File: config.mk
export PLATFORM = asap7
export DESIGN_NAME = imem_loader_flat
export DESIGN_NICKNAME = d
export VERILOG_FILES = /design/src/rtl/imem_loader_if.sv /design/src/rtl/imem_loader.sv /design/src/flat_wrapper.sv
export SDC_FILE = /design/constraint.sdc
export NUM_CORES = 1
export LEC_CHECK = 0
export ABC_CLOCK_PERIOD_IN_PS = 483
export BUFFER_PORTS_ARGS = -buffer_cell BUFx4_ASAP7_75t_R
export CAP_MARGIN = 30
export CORE_MARGIN = 1.2
export CORE_UTILIZATION = 53
export CORNER = TC
export DETAILED_ROUTE_END_ITERATION = 10
export PLACE_DENSITY_LB_ADDON = 0.1
export REMOVE_ABC_BUFFERS = 1
export SLEW_MARGIN = 20
export SYNTH_ARGS = -nofsm -noshare
export SYNTH_HDL_FRONTEND = slang
export SYNTH_SLANG_ARGS = --single-unit
File: constraint.sdc
# times in ps, capacitances in fF
create_clock -name clk -period 483 [get_ports clk]
set_input_delay 48.3 -clock clk [delete_from_list [all_inputs] [get_ports clk]]
set_output_delay 48.3 -clock clk [all_outputs]
set_load 1 [all_outputs]
File: src/rtl/imem_loader_if.sv
// Byte-stream input and instruction-memory write port of the boot loader.
// The master modport is the loader; the slave modport is the host link plus memory.
interface imem_loader_if;
    logic [7:0]  rx_data;
    logic        rx_valid;
    logic        rx_ready;
    logic        we;
    logic [31:0] wa;
    logic [31:0] wd;

    modport master (
        input  rx_data,
        input  rx_valid,
        output rx_ready,
        output we,
        output wa,
        output wd
    );

    modport slave (
        output rx_data,
        output rx_valid,
        input  rx_ready,
        input  we,
        input  wa,
        input  wd
    );
endinterface

File: src/rtl/imem_loader.sv
// Boot-time instruction memory loader: receives a length/data/checksum byte frame,
// writes assembled 32-bit words to memory and releases the CPU once the image is good.
module imem_loader #(
    parameter int          DEPTH      = 256,
    parameter logic [31:0] BASE_ADDR  = 32'h0000_0000,
    parameter bit          BIG_ENDIAN = 1'b1
) (
    input  logic                   clk,
    input  logic                   reset,
    input  logic                   start,
    imem_loader_if.master          bus,
    output logic                   cpu_reset,
    output logic                   done,
    output logic                   error,
    output logic [$clog2(DEPTH):0] words_loaded
);

    localparam int WLW = $clog2(DEPTH) + 1;

    localparam logic [2:0] IDLE  = 3'd0;
    localparam logic [2:0] LEN   = 3'd1;
    localparam logic [2:0] DATA  = 3'd2;
    localparam logic [2:0] CSUM  = 3'd3;
    localparam logic [2:0] DONE  = 3'd4;
    localparam logic [2:0] ERROR = 3'd5;

    logic [2:0]  state;
    logic [2:0]  next_state;
    logic [1:0]  byte_cnt;
    logic [31:0] len;
    logic [7:0]  csum;
    logic [31:0] word_asm;

    logic        accept;
    logic        last_byte;
    logic        last_word;
    logic [31:0] len_next;
    logic [31:0] word_next;
    logic [31:0] addr_calc;

    assign accept    = bus.rx_valid && bus.rx_ready;
    assign last_byte = (byte_cnt == 2'd3);
    assign len_next  = {len[23:0], bus.rx_data};
    assign word_next = BIG_ENDIAN ? {word_asm[23:0], bus.rx_data}
                                  : {bus.rx_data, word_asm[31:8]};
    assign last_word = ((32'(words_loaded) + 32'd1) == len);
    assign addr_calc = BASE_ADDR + (32'(words_loaded) << 2);

    // Frame sequencing; start is only honoured in the resting states.
    always_comb begin
        next_state = state;
        case (state)
            IDLE, DONE, ERROR: begin
                if (start) next_state = LEN;
            end
            LEN: begin
                if (accept && last_byte) begin
                    if (len_next > 32'(DEPTH))  next_state = ERROR;
                    else if (len_next == 32'd0) next_state = CSUM;
                    else                        next_state = DATA;
                end
            end
            DATA: begin
                if (accept && last_byte && last_word) next_state = CSUM;
            end
            CSUM: begin
                if (accept) next_state = (bus.rx_data == csum) ? DONE : ERROR;
            end
            default: next_state = IDLE;
        endcase
    end

    // rx_ready is registered from the next state so it is glitch-free and
    // stays high through the write cycle, allowing back-to-back bytes.
    always_ff @(posedge clk or posedge reset) begin
        if (reset) begin
            state        <= IDLE;
            bus.rx_ready <= 1'b0;
            bus.we       <= 1'b0;
            bus.wa       <= BASE_ADDR;
            bus.wd       <= 32'd0;
            cpu_reset    <= 1'b1;
            done         <= 1'b0;
            error        <= 1'b0;
            words_loaded <= '0;
            byte_cnt     <= 2'd0;
            len          <= 32'd0;
            csum         <= 8'd0;
            word_asm     <= 32'd0;
        end else begin
            state        <= next_state;
            bus.rx_ready <= (next_state == LEN) || (next_state == DATA) ||
                            (next_state == CSUM);
            bus.we       <= 1'b0;
            case (state)
                IDLE, DONE, ERROR: begin
                    if (start) begin
                        byte_cnt     <= 2'd0;
                        len          <= 32'd0;
                        csum         <= 8'd0;
                        word_asm     <= 32'd0;
                        words_loaded <= '0;
                        done         <= 1'b0;
                        error        <= 1'b0;
                        cpu_reset    <= 1'b1;
                    end
                end
                LEN: begin
                    if (accept) begin
                        byte_cnt <= byte_cnt + 2'd1;
                        len      <= len_next;
                        csum     <= csum ^ bus.rx_data;
                        if (last_byte && (len_next > 32'(DEPTH))) error <= 1'b1;
                    end
                end
                DATA: begin
                    if (accept) begin
                        byte_cnt <= byte_cnt + 2'd1;
                        csum     <= csum ^ bus.rx_data;
                        word_asm <= word_next;
                        // wa uses the count before this word is added.
                        if (last_byte) begin
                            bus.we       <= 1'b1;
                            bus.wd       <= word_next;
                            bus.wa       <= {1'b0, addr_calc[30:0]};
                            words_loaded <= words_loaded + WLW'(1);
                        end
                    end
                end
                CSUM: begin
                    if (accept) begin
                        if (bus.rx_data == csum) begin
                            done      <= 1'b1;
                            cpu_reset <= 1'b0;
                        end else begin
                            error     <= 1'b1;
                        end
                    end
                end
                default: ;
            endcase
        end
    end

endmodule

File: src/flat_wrapper.sv
// flat-port wrapper written by rule: the top's interface ports become plain ports
module imem_loader_flat 
#(
    parameter int          DEPTH      = 256,
    parameter logic [31:0] BASE_ADDR  = 32'h0000_0000,
    parameter bit          BIG_ENDIAN = 1'b1
)
  (clk, reset, start, cpu_reset, done, error, words_loaded, bus_rx_data, bus_rx_valid, bus_rx_ready, bus_we, bus_wa, bus_wd);
  imem_loader_if bus_i ();
  input  logic clk;
  input  logic reset;
  input  logic start;
  output logic cpu_reset;
  output logic done;
  output logic error;
  output logic [$clog2(DEPTH):0] words_loaded;
  input wire logic [$bits(bus_i.rx_data)-1:0] bus_rx_data;
  input wire logic [$bits(bus_i.rx_valid)-1:0] bus_rx_valid;
  output wire logic [$bits(bus_i.rx_ready)-1:0] bus_rx_ready;
  output wire logic [$bits(bus_i.we)-1:0] bus_we;
  output wire logic [$bits(bus_i.wa)-1:0] bus_wa;
  output wire logic [$bits(bus_i.wd)-1:0] bus_wd;
  assign bus_i.rx_data = bus_rx_data;
  assign bus_i.rx_valid = bus_rx_valid;
  assign bus_rx_ready = bus_i.rx_ready;
  assign bus_we = bus_i.we;
  assign bus_wa = bus_i.wa;
  assign bus_wd = bus_i.wd;
  imem_loader #(.DEPTH(DEPTH), .BASE_ADDR(BASE_ADDR), .BIG_ENDIAN(BIG_ENDIAN)) u_core (.clk(clk), .reset(reset), .start(start), .bus(bus_i), .cpu_reset(cpu_reset), .done(done), .error(error), .words_loaded(words_loaded));
endmodule
**Word-level counts from Yosys, hierarchy flattened**

Cells that the tools add are included.

- Input bits: 12
- Logic and storage cells: 99
- Output and inout port bits: 78
- Bits in registers: 124

- Bitwise logic cells: 1
- Muxes and demuxes: 39
- Equality and inequality tests: 20
- Order comparisons: 1
- Add/sub/neg operators: 3
- Reduce and logical (&&, ||, !) cells: 22

Operators by type and width:

| operator | number |
|---|---|
| $mux W32 | 2 |
| $pmux W32 S2 | 1 |
| $pmux W24 S2 | 1 |
| $eq A32 B32 Y1 | 1 |
| $gt A32 B9 Y1 const B | 1 |
| $logic_not A32 Y1 | 1 |
| $mux W9 | 3 |
| $mux W24 | 1 |
| $pmux W9 S2 | 1 |
| $mux W8 | 2 |
| $pmux W8 S2 | 1 |
| $mux W1 | 15 |
| $mux W3 | 5 |
| $ne A2 B1 Y1 const B | 7 |
| $eq A3 B2 Y1 const B | 4 |
| $pmux W3 S4 | 1 |
| $reduce_and A3 Y1 | 4 |
| $add A9 B1 Y10 const B | 1 |
| $add A9 B1 Y9 const B | 1 |
| $eq A8 B8 Y1 | 1 |
| $reduce_and A4 Y1 | 2 |
| $reduce_bool A2 Y1 | 4 |
| $xor A8 B8 Y8 | 1 |
| $eq A3 B1 Y1 const B | 2 |
| 15 further kinds | 23 |

**Depth between registers and ports, before layout**

Gate-level depths: netlist of run 1.

- Depth in word-level cells: 8
- Mapped depth: 8

**Worst setup path after synthesis of run 1**

No wires, ideal clock.

- Path kind: register to register
- From: reg u_core.words_loaded[3]
- To: reg u_core.state[0]
- Stages on the path, launching flop included: 8
- Arrival time: 309.9 ps
- Buffers on the path: 1
- Required time: 464.3 ps
- Setup slack: 154.4 ps
- Period minus slack after synthesis: 328.6 ps
- Path through: DFFASRHQNx1 > OR5x2 > OR2x2 > BUFx6f > OR3x2 > XNOR2x1 > AND5x1 > AO21x2

- Word-level cells in the longest chain between the ends: 5

RTL lines:

| what | line | text |
|---|---|---|
| start: declaration | imem_loader.sv:15 | `output logic [$clog2(DEPTH):0] words_loaded` |
| start signal: assignment | imem_loader.sv:126 | `words_loaded <= words_loaded + WLW'(1);` |
| $add A9 B1 Y10 | imem_loader.sv:46 | `assign last_word = ((32'(words_loaded) + 32'd1) == len);` |
| $eq A32 B32 Y1 | imem_loader.sv:46 |  |
| $logic_and A1 B1 Y1 | imem_loader.sv:64 | `if (accept && last_byte && last_word) next_state = CSUM;` |
| $mux W3 | imem_loader.sv:64 |  |
| $pmux W3 S4 | imem_loader.sv:52 | `case (state)` |
| net u_core.next_state[0] | imem_loader.sv:28 | `logic [2:0] next_state;` |
| end signal: assignment | imem_loader.sv:91 | `state <= next_state;` |
| end: declaration | imem_loader.sv:27 | `logic [2:0] state;` |

The timed path passes the listed nets, and every way through them passes these cells.
A chain may end at the register's enable or synchronous reset.

**Final worst setup path of run 1**

- From: reg u_core.state[1]
- To: reg u_core.error

- Word-level cells in the longest chain between the ends: 4
- Elaborated cells between the ends (all ways): 14

RTL lines:

| what | line | text |
|---|---|---|
| $eq A3 B3 Y1 / $logic_not A3 Y1 (equally long branches) | imem_loader.sv:95 | `case (state)` |
| $reduce_or A3 Y1 | imem_loader.sv:95 |  |
| $ne A2 B2 Y1 (no line) / $reduce_bool A3 Y1 (equally long branches) | - |  |
| $reduce_and A6 Y1 (no line) | - |  |
| end signal: assignment | imem_loader.sv:84 | `error <= 1'b0;` |
| end signal: assignment | imem_loader.sv:104 | `error <= 1'b0;` |
| end signal: assignment | imem_loader.sv:113 | `if (last_byte && (len_next > 32'(DEPTH))) error <= 1'b1;` |
| end: declaration | imem_loader.sv:14 | `output logic error,` |

Parallel ways exist; a longest one is shown, timed or not.

==> metrics.cfg, run 1 <==
[sta]
rsz0062_at_grt=no
max_freq_mhz=2740
timing.hold.ws_ps=-2.21
clock_skew_ps=7.18
post-route-period-util_pct=75.7
finalHoldViolations=2
slew_headroom_pct=35.0
fin_ws_ps=118
tightest_slew_ps=208
slew_violations=0
finalSetupViolations=0
post-route-min-period_ps=365

[drt]
antenna_left=0
route.vias.total=5703
drtPass1Iterations=4
routedWlPerCell_um=1.96
drt_wl_total_mm=1.65
route.detailed.drc=0
vias_per_cell=6.77
drt-initial-drc-count=182

[worst_setup_path]
crit_path_max_incr_delay_ps=76
crit_chain=INVx1 > OR3x1 > OR2x2 > BUFx3 > AND2x2 > AO32x1 > AOI21x1
crit_slowest_cell=DFFASRHQNx1
path_class=reg -> reg
start_kind=flip-flop
worstSetupEndpointType=flip-flop
path_max_fanout=26
worstPathArrival_ps=428
crit_required_ps=545

[final_layout]
nets=750
num_antenna_cells=0
register_area_um2=47.0
area_growth_pct=21.9
final_cell_mix=124 x DFFASRHQNx1, 124 x TIEHIx1, 79 x INVx1, 67 x BUFx4, 52 x OA21x2
drive_above_1_share_pct=27.2
multiInputGateArea_um2=32.3
n_fill_cell=805

[outcome]
violations=hold timing
status=finished, violations left

[placed_design]
io_buffers=66
dp_hpwl_mm=1.17
gp_congestion=0.574
dpl_worst_slack_ps=117

[synth]
syn_avg_cell_area_um2=0.160
synth.distinct_cells=36
yosysWarnings=1
synth-seq-cells=124
postSynthCellCount=543
netlist_area_um2=86.9
async_reset_ff_share_pct=100
ys.flop_type=DFFASRHQNx1
ys_seq_area_share_pct=54.1

[die]
die_area_um2=231
coreArea_um2=158
dieHeight_um=15.2
start_util_pct=54.9
row_count=46
num_io_pins=90
fp.dieW_um=15.2

[worst_hold_path]
hp-class=in -> async

[clocking]
cts_tree=done
cts_setup_buffers=0
clock-root-buffer=BUFx4
cts_buffers=17
clk_latency_ps=85
h-tree-depth=4
cts_sinks=124
ctsLongestPathBuffers=2
clkTransAtPathRegs_ps=14

[power_and_ir_drop]
p_leak_nw=79.8
p_per_area_mw_per_mm2=9170
vdd_drop_max_mv=3.52

[global_routing]
overflow=0
grt_pass1_wl_mm=2.65
grt_max_degree=69
track_usage_pct=8.98
grt_pass1_vias=5204

[flow_run]
maxCapViolations=0

-- path summary, 6_finish.rpt --
path | from | endpoint | slack [ps] | cells after the start
min in group clk | bus_rx_data[6] | u_core.csum[6]$_DFFE_PP0P_ | 5 | 3
setup / recovery | u_core.state[1]$_DFF_PP0_ | u_core.error$_DFFE_PP0P_ | 118 | 7
hold / removal | reset | u_core.bus.wa[8]$_DFFE_PP0P_ | -2 | 2
setup reg to reg | u_core.state[1]$_DFF_PP0_ | u_core.error$_DFFE_PP0P_ | 118 | 7
max in group asynchronous | reset | u_core.bus.wd[28]$_DFFE_PP0P_ | 348 | 3
hold reg to reg | u_core.len[27]$_DFFE_PP0P_ | u_core.len[27]$_DFFE_PP0P_ | 57 | 1
-- final cells by class --
| type | instances | share of cell area [%] |
|---|---|---|
| clock buffers | 29 | 5.10 |
| repair buffers | 82 | 7.93 |
| tie cells | 147 | 6.07 |
| inverters | 81 | 3.38 |
| well taps | 92 | 2.53 |
| clock inverters | 2 | 0.151 |
| flip-flops and latches | 124 | 44.4 |
| multi-input cells | 285 | 30.5 |
-- report_power, final --
part	switching, mW	internal [mW]
Clock	0.117	0.227
Combinational	0.150	0.130
Sequential	0.0667	0.281
-- logic make-up (layout without fill, tap and decap cells) --
kind of cell              after synthesis  after routing  share of synthesized area (%)
other                                   2            147                          0.101
AOI/OAI and AO/OA                     163            163                           22.4
DFF                                   124            124                           54.1
buffers and inverters                 132            194                           8.67
xor gates and xnor gates               19             19                           3.54
and+or+nand+nor                       103            103                           11.2
-- metal layers --
layer | wire length [um] | share of wire, % | track usage, %
M7 | 0 | 0 | 0
M6 | 0 | 0 | 0
M5 | 39 | 2.4 | 2.21
M4 | 186 | 11 | 3.52
M3 | 812 | 49 | 17.3
M2 | 614 | 37 | 21.3
-- through the flow --
stage          setup TNS, ps  std cells  power (mW)  utilization, %  area (um^2)
2_1_floorplan          -37.4        637       0.565               -         89.3
4_1_cts                    0        834       0.965            66.5          105
6_report                   0        842       0.972            66.9          106
3_3_place_gp               0        803       0.614            63.0         99.7
3_5_place_dp               0        803       0.621            63.0         99.7
5_1_grt                    0        842        1.00            66.9          106
-- synth_stat cells (2+ instances only) --
cell type,n,share of area (%)
AND2x2,3,0.30
AND3x1,5,0.50
AND4x1,8,0.94
AND5x1,7,0.94
AO21x1,20,2.0
AO22x1,16,2.4
AO32x1,4,0.54
AOI21x1,6,0.81
BUFx2,43,3.6
BUFx3,5,0.50
BUFx6f,2,0.34
DFFASRHQNx1,124,54
INVx1,80,4.0
NAND2x1,47,4.7
NOR2x1,8,0.81
OA211x2,4,0.54
OA21x2,52,6.1
OAI21x1,8,1.1
OAI22x1,50,8.4
OR2x2,8,0.81
OR3x1,7,0.70
OR4x1,6,0.70
XNOR2x1,2,0.40
XNOR2x2,11,2.0
XOR2x2,6,1.1
-- what timing repair did --
| action | CTS | global route |
|---|---|---|
| endpoints found under the hold margin | 0 | 17 |
| gates resized for setup | 0 | 0 |
| hold buffers | 0 | 6 |
-- registers in the layout (all words and copies together), names as in the netlist, 2 cells and up --
signal,count
u_core.bus.wd,32
u_core.state,3
u_core.len,32
u_core.words_loaded,9
u_core.csum,8
u_core.bus.wa,9
u_core.byte_cnt,2
u_core.word_asm,24
-- worst max-delay path, delay by kind of cell, from the launching register on --
family          cells  cell delay (ps)
compound gates      2               49
buf+inv             2               88
flops               1               76
simple gates        3              129
Power figures use the tool's default switching activity.
==> inputs of run 2 (changes only) <==
--- a/config.mk
+++ b/config.mk
@@ -5,7 +5,7 @@
 export SDC_FILE = /design/constraint.sdc
 export NUM_CORES = 1
 export LEC_CHECK = 0
-export ABC_CLOCK_PERIOD_IN_PS = 483
+export ABC_CLOCK_PERIOD_IN_PS = 300
 export BUFFER_PORTS_ARGS = -buffer_cell BUFx4_ASAP7_75t_R
 export CAP_MARGIN = 30
 export CORE_MARGIN = 1.2
==> constraint.sdc (replaced) <==
# times in ps, capacitances in fF
create_clock -name clk -period 300 [get_ports clk]
set_input_delay 30 -clock clk [delete_from_list [all_inputs] [get_ports clk]]
set_output_delay 30 -clock clk [all_outputs]
set_load 1 [all_outputs]
==> run 2 against run 1 <==
  * The flow now finishes without violations
  * Core utilization grew 2.7 points
  * Combinational power grew 85%
  * Non-clock buffer count grew 59
  * Highest routed layer unchanged
  * Final area grew 4.0%
  * First-iteration DRC count shrank 16%
  * Wire length grew 3.3%
==> metrics.cfg, run 2 (synthesis gave the netlist of run 1 again) <==
[final_layout]
final_cell_mix=124 x DFFASRHQNx1, 124 x TIEHIx1, 79 x INVx1, 67 x BUFx4, 52 x OA21x2
largestRegisters=u_core.bus.wd: 32 flops, u_core.len: 32 flops, u_core.word_asm: 24 flops
stdcell_area_um2=110
stdcell_count=902
drive_above_1_share_pct=32.6
nets=809
area_growth_pct=26.8
num_antenna_cells=0

[power_and_ir_drop]
p_leak_nw=86.6
power_mw=1.56
vdd_drop_max_mv=4.58
p_per_area_mw_per_mm2=14100

[clocking]
clock-root-buffer=BUFx4
cts_sinks=124
cts_buffers=17
clkTransAtPathRegs_ps=15
ctsLongestPathBuffers=2
cts_tree=done
h-tree-depth=4
clk_latency_ps=84

[worst_setup_path]
worstPathArrival_ps=360
path_class=reg -> reg
start_kind=flip-flop
worstSetupEndpointType=flip-flop
reg2reg_depth=6
crit_required_ps=363
r2r-start=u_core.words_loaded[0]$_DFFE_PP0P_
path_max_fanout=4
reg2reg_slack_ps=4
r2r-end=u_core.state[0]$_DFF_PP0_

[sta]
finalHoldViolations=0
rsz0062_at_grt=yes
max_freq_mhz=3380
timing.hold.ws_ps=13.1
clock_skew_ps=5.66
post-route-period-util_pct=98.7
tightest_slew_ps=134
slew_violations=0
setup_tns_ps=0
slew_headroom_pct=58.0
finalSetupViolations=0
post-route-min-period_ps=296

[die]
dieHeight_um=15.2
row_count=46
die_area_um2=231
start_util_pct=54.9
coreArea_um2=158
num_io_pins=90
fp.dieW_um=15.2

[drt]
routedWlPerCell_um=1.89
route.vias.total=5973
drt_wl_total_mm=1.71
drtPass1Iterations=4
antenna_left=0
route.detailed.drc=0
vias_per_cell=6.62
drt-initial-drc-count=152

[flow_run]
maxCapViolations=0

[placed_design]
placed_cell_area_um2=103
gp_congestion=0.580
place_inst=840
dp_hpwl_mm=1.24
io_buffers=66

[global_routing]
grt_pass1_wl_mm=2.77
grt_max_degree=41
overflow=0
track_usage_pct=9.38
grt_pass1_vias=5497

[outcome]
status=completed

[worst_hold_path]
hp-class=in -> async

## run 2: changes by cell type in the layout (fill, tap and decap cells not counted), sizes merged
cell  change
BUF      +50
INV      +10
## run 2: report_power, final
group	internal (mW)	total (mW)	switching, mW
Sequential	0.453	0.539	0.0865
Clock	0.288	0.501	0.214
Combinational	0.249	0.518	0.269
## run 2: worst max-delay path, stage by stage (launching register included)
cell         delay, ps
DFFASRHQNx1         65
OR5x2               62
OR2x2               31
OR3x2               42
XNOR2x1             14
AND5x1              40
AO21x2              21
## run 2: what timing repair did
item | in CTS | in global routing
hold buffers | 24 | 2
pin swaps | 0 | 6
setup buffers | 1 | 3
endpoints found under the hold margin | 68 | 2
endpoints found under the setup margin | 1 | 19
gates resized for setup | 0 | 2
## run 2: worst max-delay path by stage
stage,from,to,slack [ps],depth (start not counted)
finish,u_core.words_loaded[0]$_DFFE_PP0P_,u_core.state[0]$_DFF_PP0_,4,6
global route,u_core.words_loaded[0]$_DFFE_PP0P_,u_core.state[0]$_DFF_PP0_,-3,6
CTS,u_core.words_loaded[4]$_DFFE_PP0P_,u_core.state[0]$_DFF_PP0_,2,6
detailed placement,u_core.words_loaded[1]$_DFFE_PP0P_,u_core.state[0]$_DFF_PP0_,5,6
global placement,u_core.words_loaded[1]$_DFFE_PP0P_,u_core.state[0]$_DFF_PP0_,8,6
floorplan,reset,u_core.cpu_reset$_DFFE_PP1P_,-202,1
## run 2: area by class of cell
type | instances | area, um^2
Inverter | 81 | 3.59
Clock buffer | 20 | 3.92
Fill cell | 802 | 48.1
Tap cell | 92 | 2.68
Timing Repair Buffer | 141 | 13.2
Sequential cell | 124 | 47.0
Multi-Input combinational cell | 285 | 32.3
Clock inverter | 12 | 1.06
Tie cell | 147 | 6.43
## run 2: layer usage
metal | global-route usage (%) | part of all wire, % | vias to the layer above | wire [um]
M1 | - | - | 2178 | -
M2 | 22.7 | 38 | 3357 | 642
M3 | 18.0 | 49 | 392 | 829
M4 | 3.17 | 12 | 46 | 200
M5 | 2.37 | 2.0 | 0 | 35
M6 | 0 | 0 | 0 | 0
M7 | 0 | 0 | - | 0
## run 2: per-stage QoR
stage	utilization (%)	worst slack, ps
3_5_place_dp	65.1	4.64
6_report	69.6	3.77
3_3_place_gp	65.1	7.67
4_1_cts	69.4	1.72
2_1_floorplan	-	-202
5_1_grt	69.6	-3.37
==> inputs of run 3 (changes only) <==
--- a/config.mk
+++ b/config.mk
@@ -5,11 +5,11 @@
 export SDC_FILE = /design/constraint.sdc
 export NUM_CORES = 1
 export LEC_CHECK = 0
-export ABC_CLOCK_PERIOD_IN_PS = 300
+export ABC_CLOCK_PERIOD_IN_PS = 340
 export BUFFER_PORTS_ARGS = -buffer_cell BUFx4_ASAP7_75t_R
 export CAP_MARGIN = 30
 export CORE_MARGIN = 1.2
-export CORE_UTILIZATION = 53
+export CORE_UTILIZATION = 55
 export CORNER = TC
 export DETAILED_ROUTE_END_ITERATION = 10
 export PLACE_DENSITY_LB_ADDON = 0.1
==> constraint.sdc (replaced) <==
# times in ps, capacitances in fF
create_clock -name clk -period 340 [get_ports clk]
set_input_delay 34 -clock clk [delete_from_list [all_inputs] [get_ports clk]]
set_output_delay 34 -clock clk [all_outputs]
set_load 1 [all_outputs]
==> run 3 against run 2 <==
  * Critical endpoint is now u_core.bus.wd[19]$_DFFE_PP0P_
  * Combinational power is 23% lower
  * Register-to-register slack better by 11 ps
  * Wire length is 2.2% lower
  * Non-clock buffer count is 43 lower
  * Sequential share of layout area increased by 1.3 points
  * Final area shrank 2.9%
  * Critical path type unchanged
  * Worst hold slack worse by 7.7 ps
  * Count of clock-buffer cells in the layout grew 7
  * Sequential power is 8.5% lower
  * Clock skew decreased by 1.3 ps
==> metrics.cfg, run 3 (synthesis gave the netlist of run 1 again) <==
[outcome]
status=completed

[die]
die_area_um2=224
coreArea_um2=156
fp.dieW_um=15.0
start_util_pct=55.9
row_count=46
dieHeight_um=15.0
num_io_pins=90

[worst_hold_path]
whs_path_depth=4
min_from=bus_rx_data[7]
hold_end=u_core.csum[7]$_DFFE_PP0P_
hp-class=in -> reg

[global_routing]
use_m4_pct=2.92
overflow=0
grt_pass1_vias=5423
use_m3_pct=18.2
grt_use_m2_pct=22.5
track_usage_pct=9.41
grt_pass1_wl_mm=2.74
grt_max_degree=49
top_usage_layer=M2

[final_layout]
area_growth_pct=23.1
num_antenna_cells=0
nets=766
drive_above_1_share_pct=28.6
largestRegisters=u_core.bus.wd: 32 flops, u_core.len: 32 flops, u_core.word_asm: 24 flops
final_cell_mix=124 x DFFASRHQNx1, 124 x TIEHIx1, 79 x INVx1, 67 x BUFx4, 52 x OA21x2
finish.utilization_pct=68.8

[clocking]
ctsLongestPathBuffers=2
clock-root-buffer=BUFx4
cts_buffers=17
cts-resized-gates=0
clkTransAtPathRegs_ps=14
cts_tree=done
h-tree-depth=4
clk_latency_ps=82
cts_sinks=124

[worst_setup_path]
path_max_fanout=48
reg2reg_slack_ps=15
path_class=reg -> reg
r2r-start=u_core.state[1]$_DFF_PP0_
start_kind=flip-flop
worstSetupEndpointType=flip-flop
crit_required_ps=403
reg2reg_depth=6
r2r-end=u_core.bus.wd[19]$_DFFE_PP0P_
worstPathArrival_ps=388

[sta]
clock_skew_ps=4.33
timing.hold.ws_ps=5.38
slew_headroom_pct=44.5
tightest_slew_ps=178
max_freq_mhz=3080
rsz0062_at_grt=no
slew_violations=0
post-route-period-util_pct=95.6
finalHoldViolations=0
post-route-min-period_ps=325
finalSetupViolations=0

[drt]
antenna_left=0
drt_wl_total_mm=1.67
vias_per_cell=6.88
routedWlPerCell_um=1.95
route.vias.total=5895
drt-initial-drc-count=127
drtPass1Iterations=3
route.detailed.drc=0

[power_and_ir_drop]
vdd_drop_max_mv=4.25
p_per_area_mw_per_mm2=12800
p_leak_nw=81.5

[flow_run]
maxCapViolations=0

[placed_design]
gp_congestion=0.578
dp_hpwl_mm=1.20
io_buffers=66

==> run 3: changes by cell type in the layout (fill, tap and decap cells not counted), sizes merged <==
cell	previous run	this run
INV	93	84
BUF	161	125
==> run 3: cell type report <==
class / instances / area, um^2
multi-input cells: 285 / 32.3
clock buffers: 27 / 5.16
tie cells: 147 / 6.43
fillers: 805 / 48.6
inverters: 81 / 3.59
repair buffers: 98 / 9.61
flip-flops and latches: 124 / 47.0
well taps: 92 / 2.68
clock inverters: 3 / 0.219
==> run 3: metrics by stage <==
stage               setup WS, ps  cell area, um^2  instances  TNS [ps]  total power, mW
global route                7.20              107        857         0             1.41
CTS                         23.5              107        855         0             1.37
detailed placement          27.6              101        816         0            0.890
global placement            31.6              101        816         0            0.882
floorplan                   -166             89.3        637     -9631            0.803
finish                      15.1              107        857         0             1.37
==> run 3: where the power goes <==
part / total [mW] / internal (mW) / switching (mW)
registers: 0.493 / 0.400 / 0.0936
logic: 0.397 / 0.185 / 0.212
clock network: 0.478 / 0.311 / 0.167
==> run 3: per-layer routing <==
| metal | up-vias | wire [um] |
|---|---|---|
| M7 | - | 0 |
| M4 | 58 | 182 |
| M6 | 0 | 0 |
| M2 | 3330 | 624 |
| M1 | 2090 | - |
| M3 | 417 | 818 |
| M5 | 0 | 45 |
==> run 3: how the worst max path moves through the flow <==
| stage | depth (start not counted) | start | endpoint |
|---|---|---|---|
| after floorplan | 1 | reset | u_core.cpu_reset$_DFFE_PP1P_ |
| after global placement | 6 | u_core.len[10]$_DFFE_PP0P_ | u_core.state[0]$_DFF_PP0_ |
| after detailed placement | 6 | u_core.len[10]$_DFFE_PP0P_ | u_core.state[0]$_DFF_PP0_ |
| after CTS | 6 | u_core.len[21]$_DFFE_PP0P_ | u_core.state[0]$_DFF_PP0_ |
| after global routing | 6 | u_core.state[1]$_DFF_PP0_ | u_core.bus.wd[27]$_DFFE_PP0P_ |
| final | 6 | u_core.state[1]$_DFF_PP0_ | u_core.bus.wd[19]$_DFFE_PP0P_ |
==> run 3: repair_timing <==
action | 4_1_cts | 5_1_grt
hold buffers | 9 | 2
hold endpoints to repair | 73 | 6
setup buffers | 0 | 0
==> run 3: worst max-delay path: stages (launching register included) <==
cell and delay, ps:
DFFASRHQNx1 61, INVx1 34, AND5x2 69, NAND2x1 21, INVx2 17, BUFx6f 36
OA21x2 38
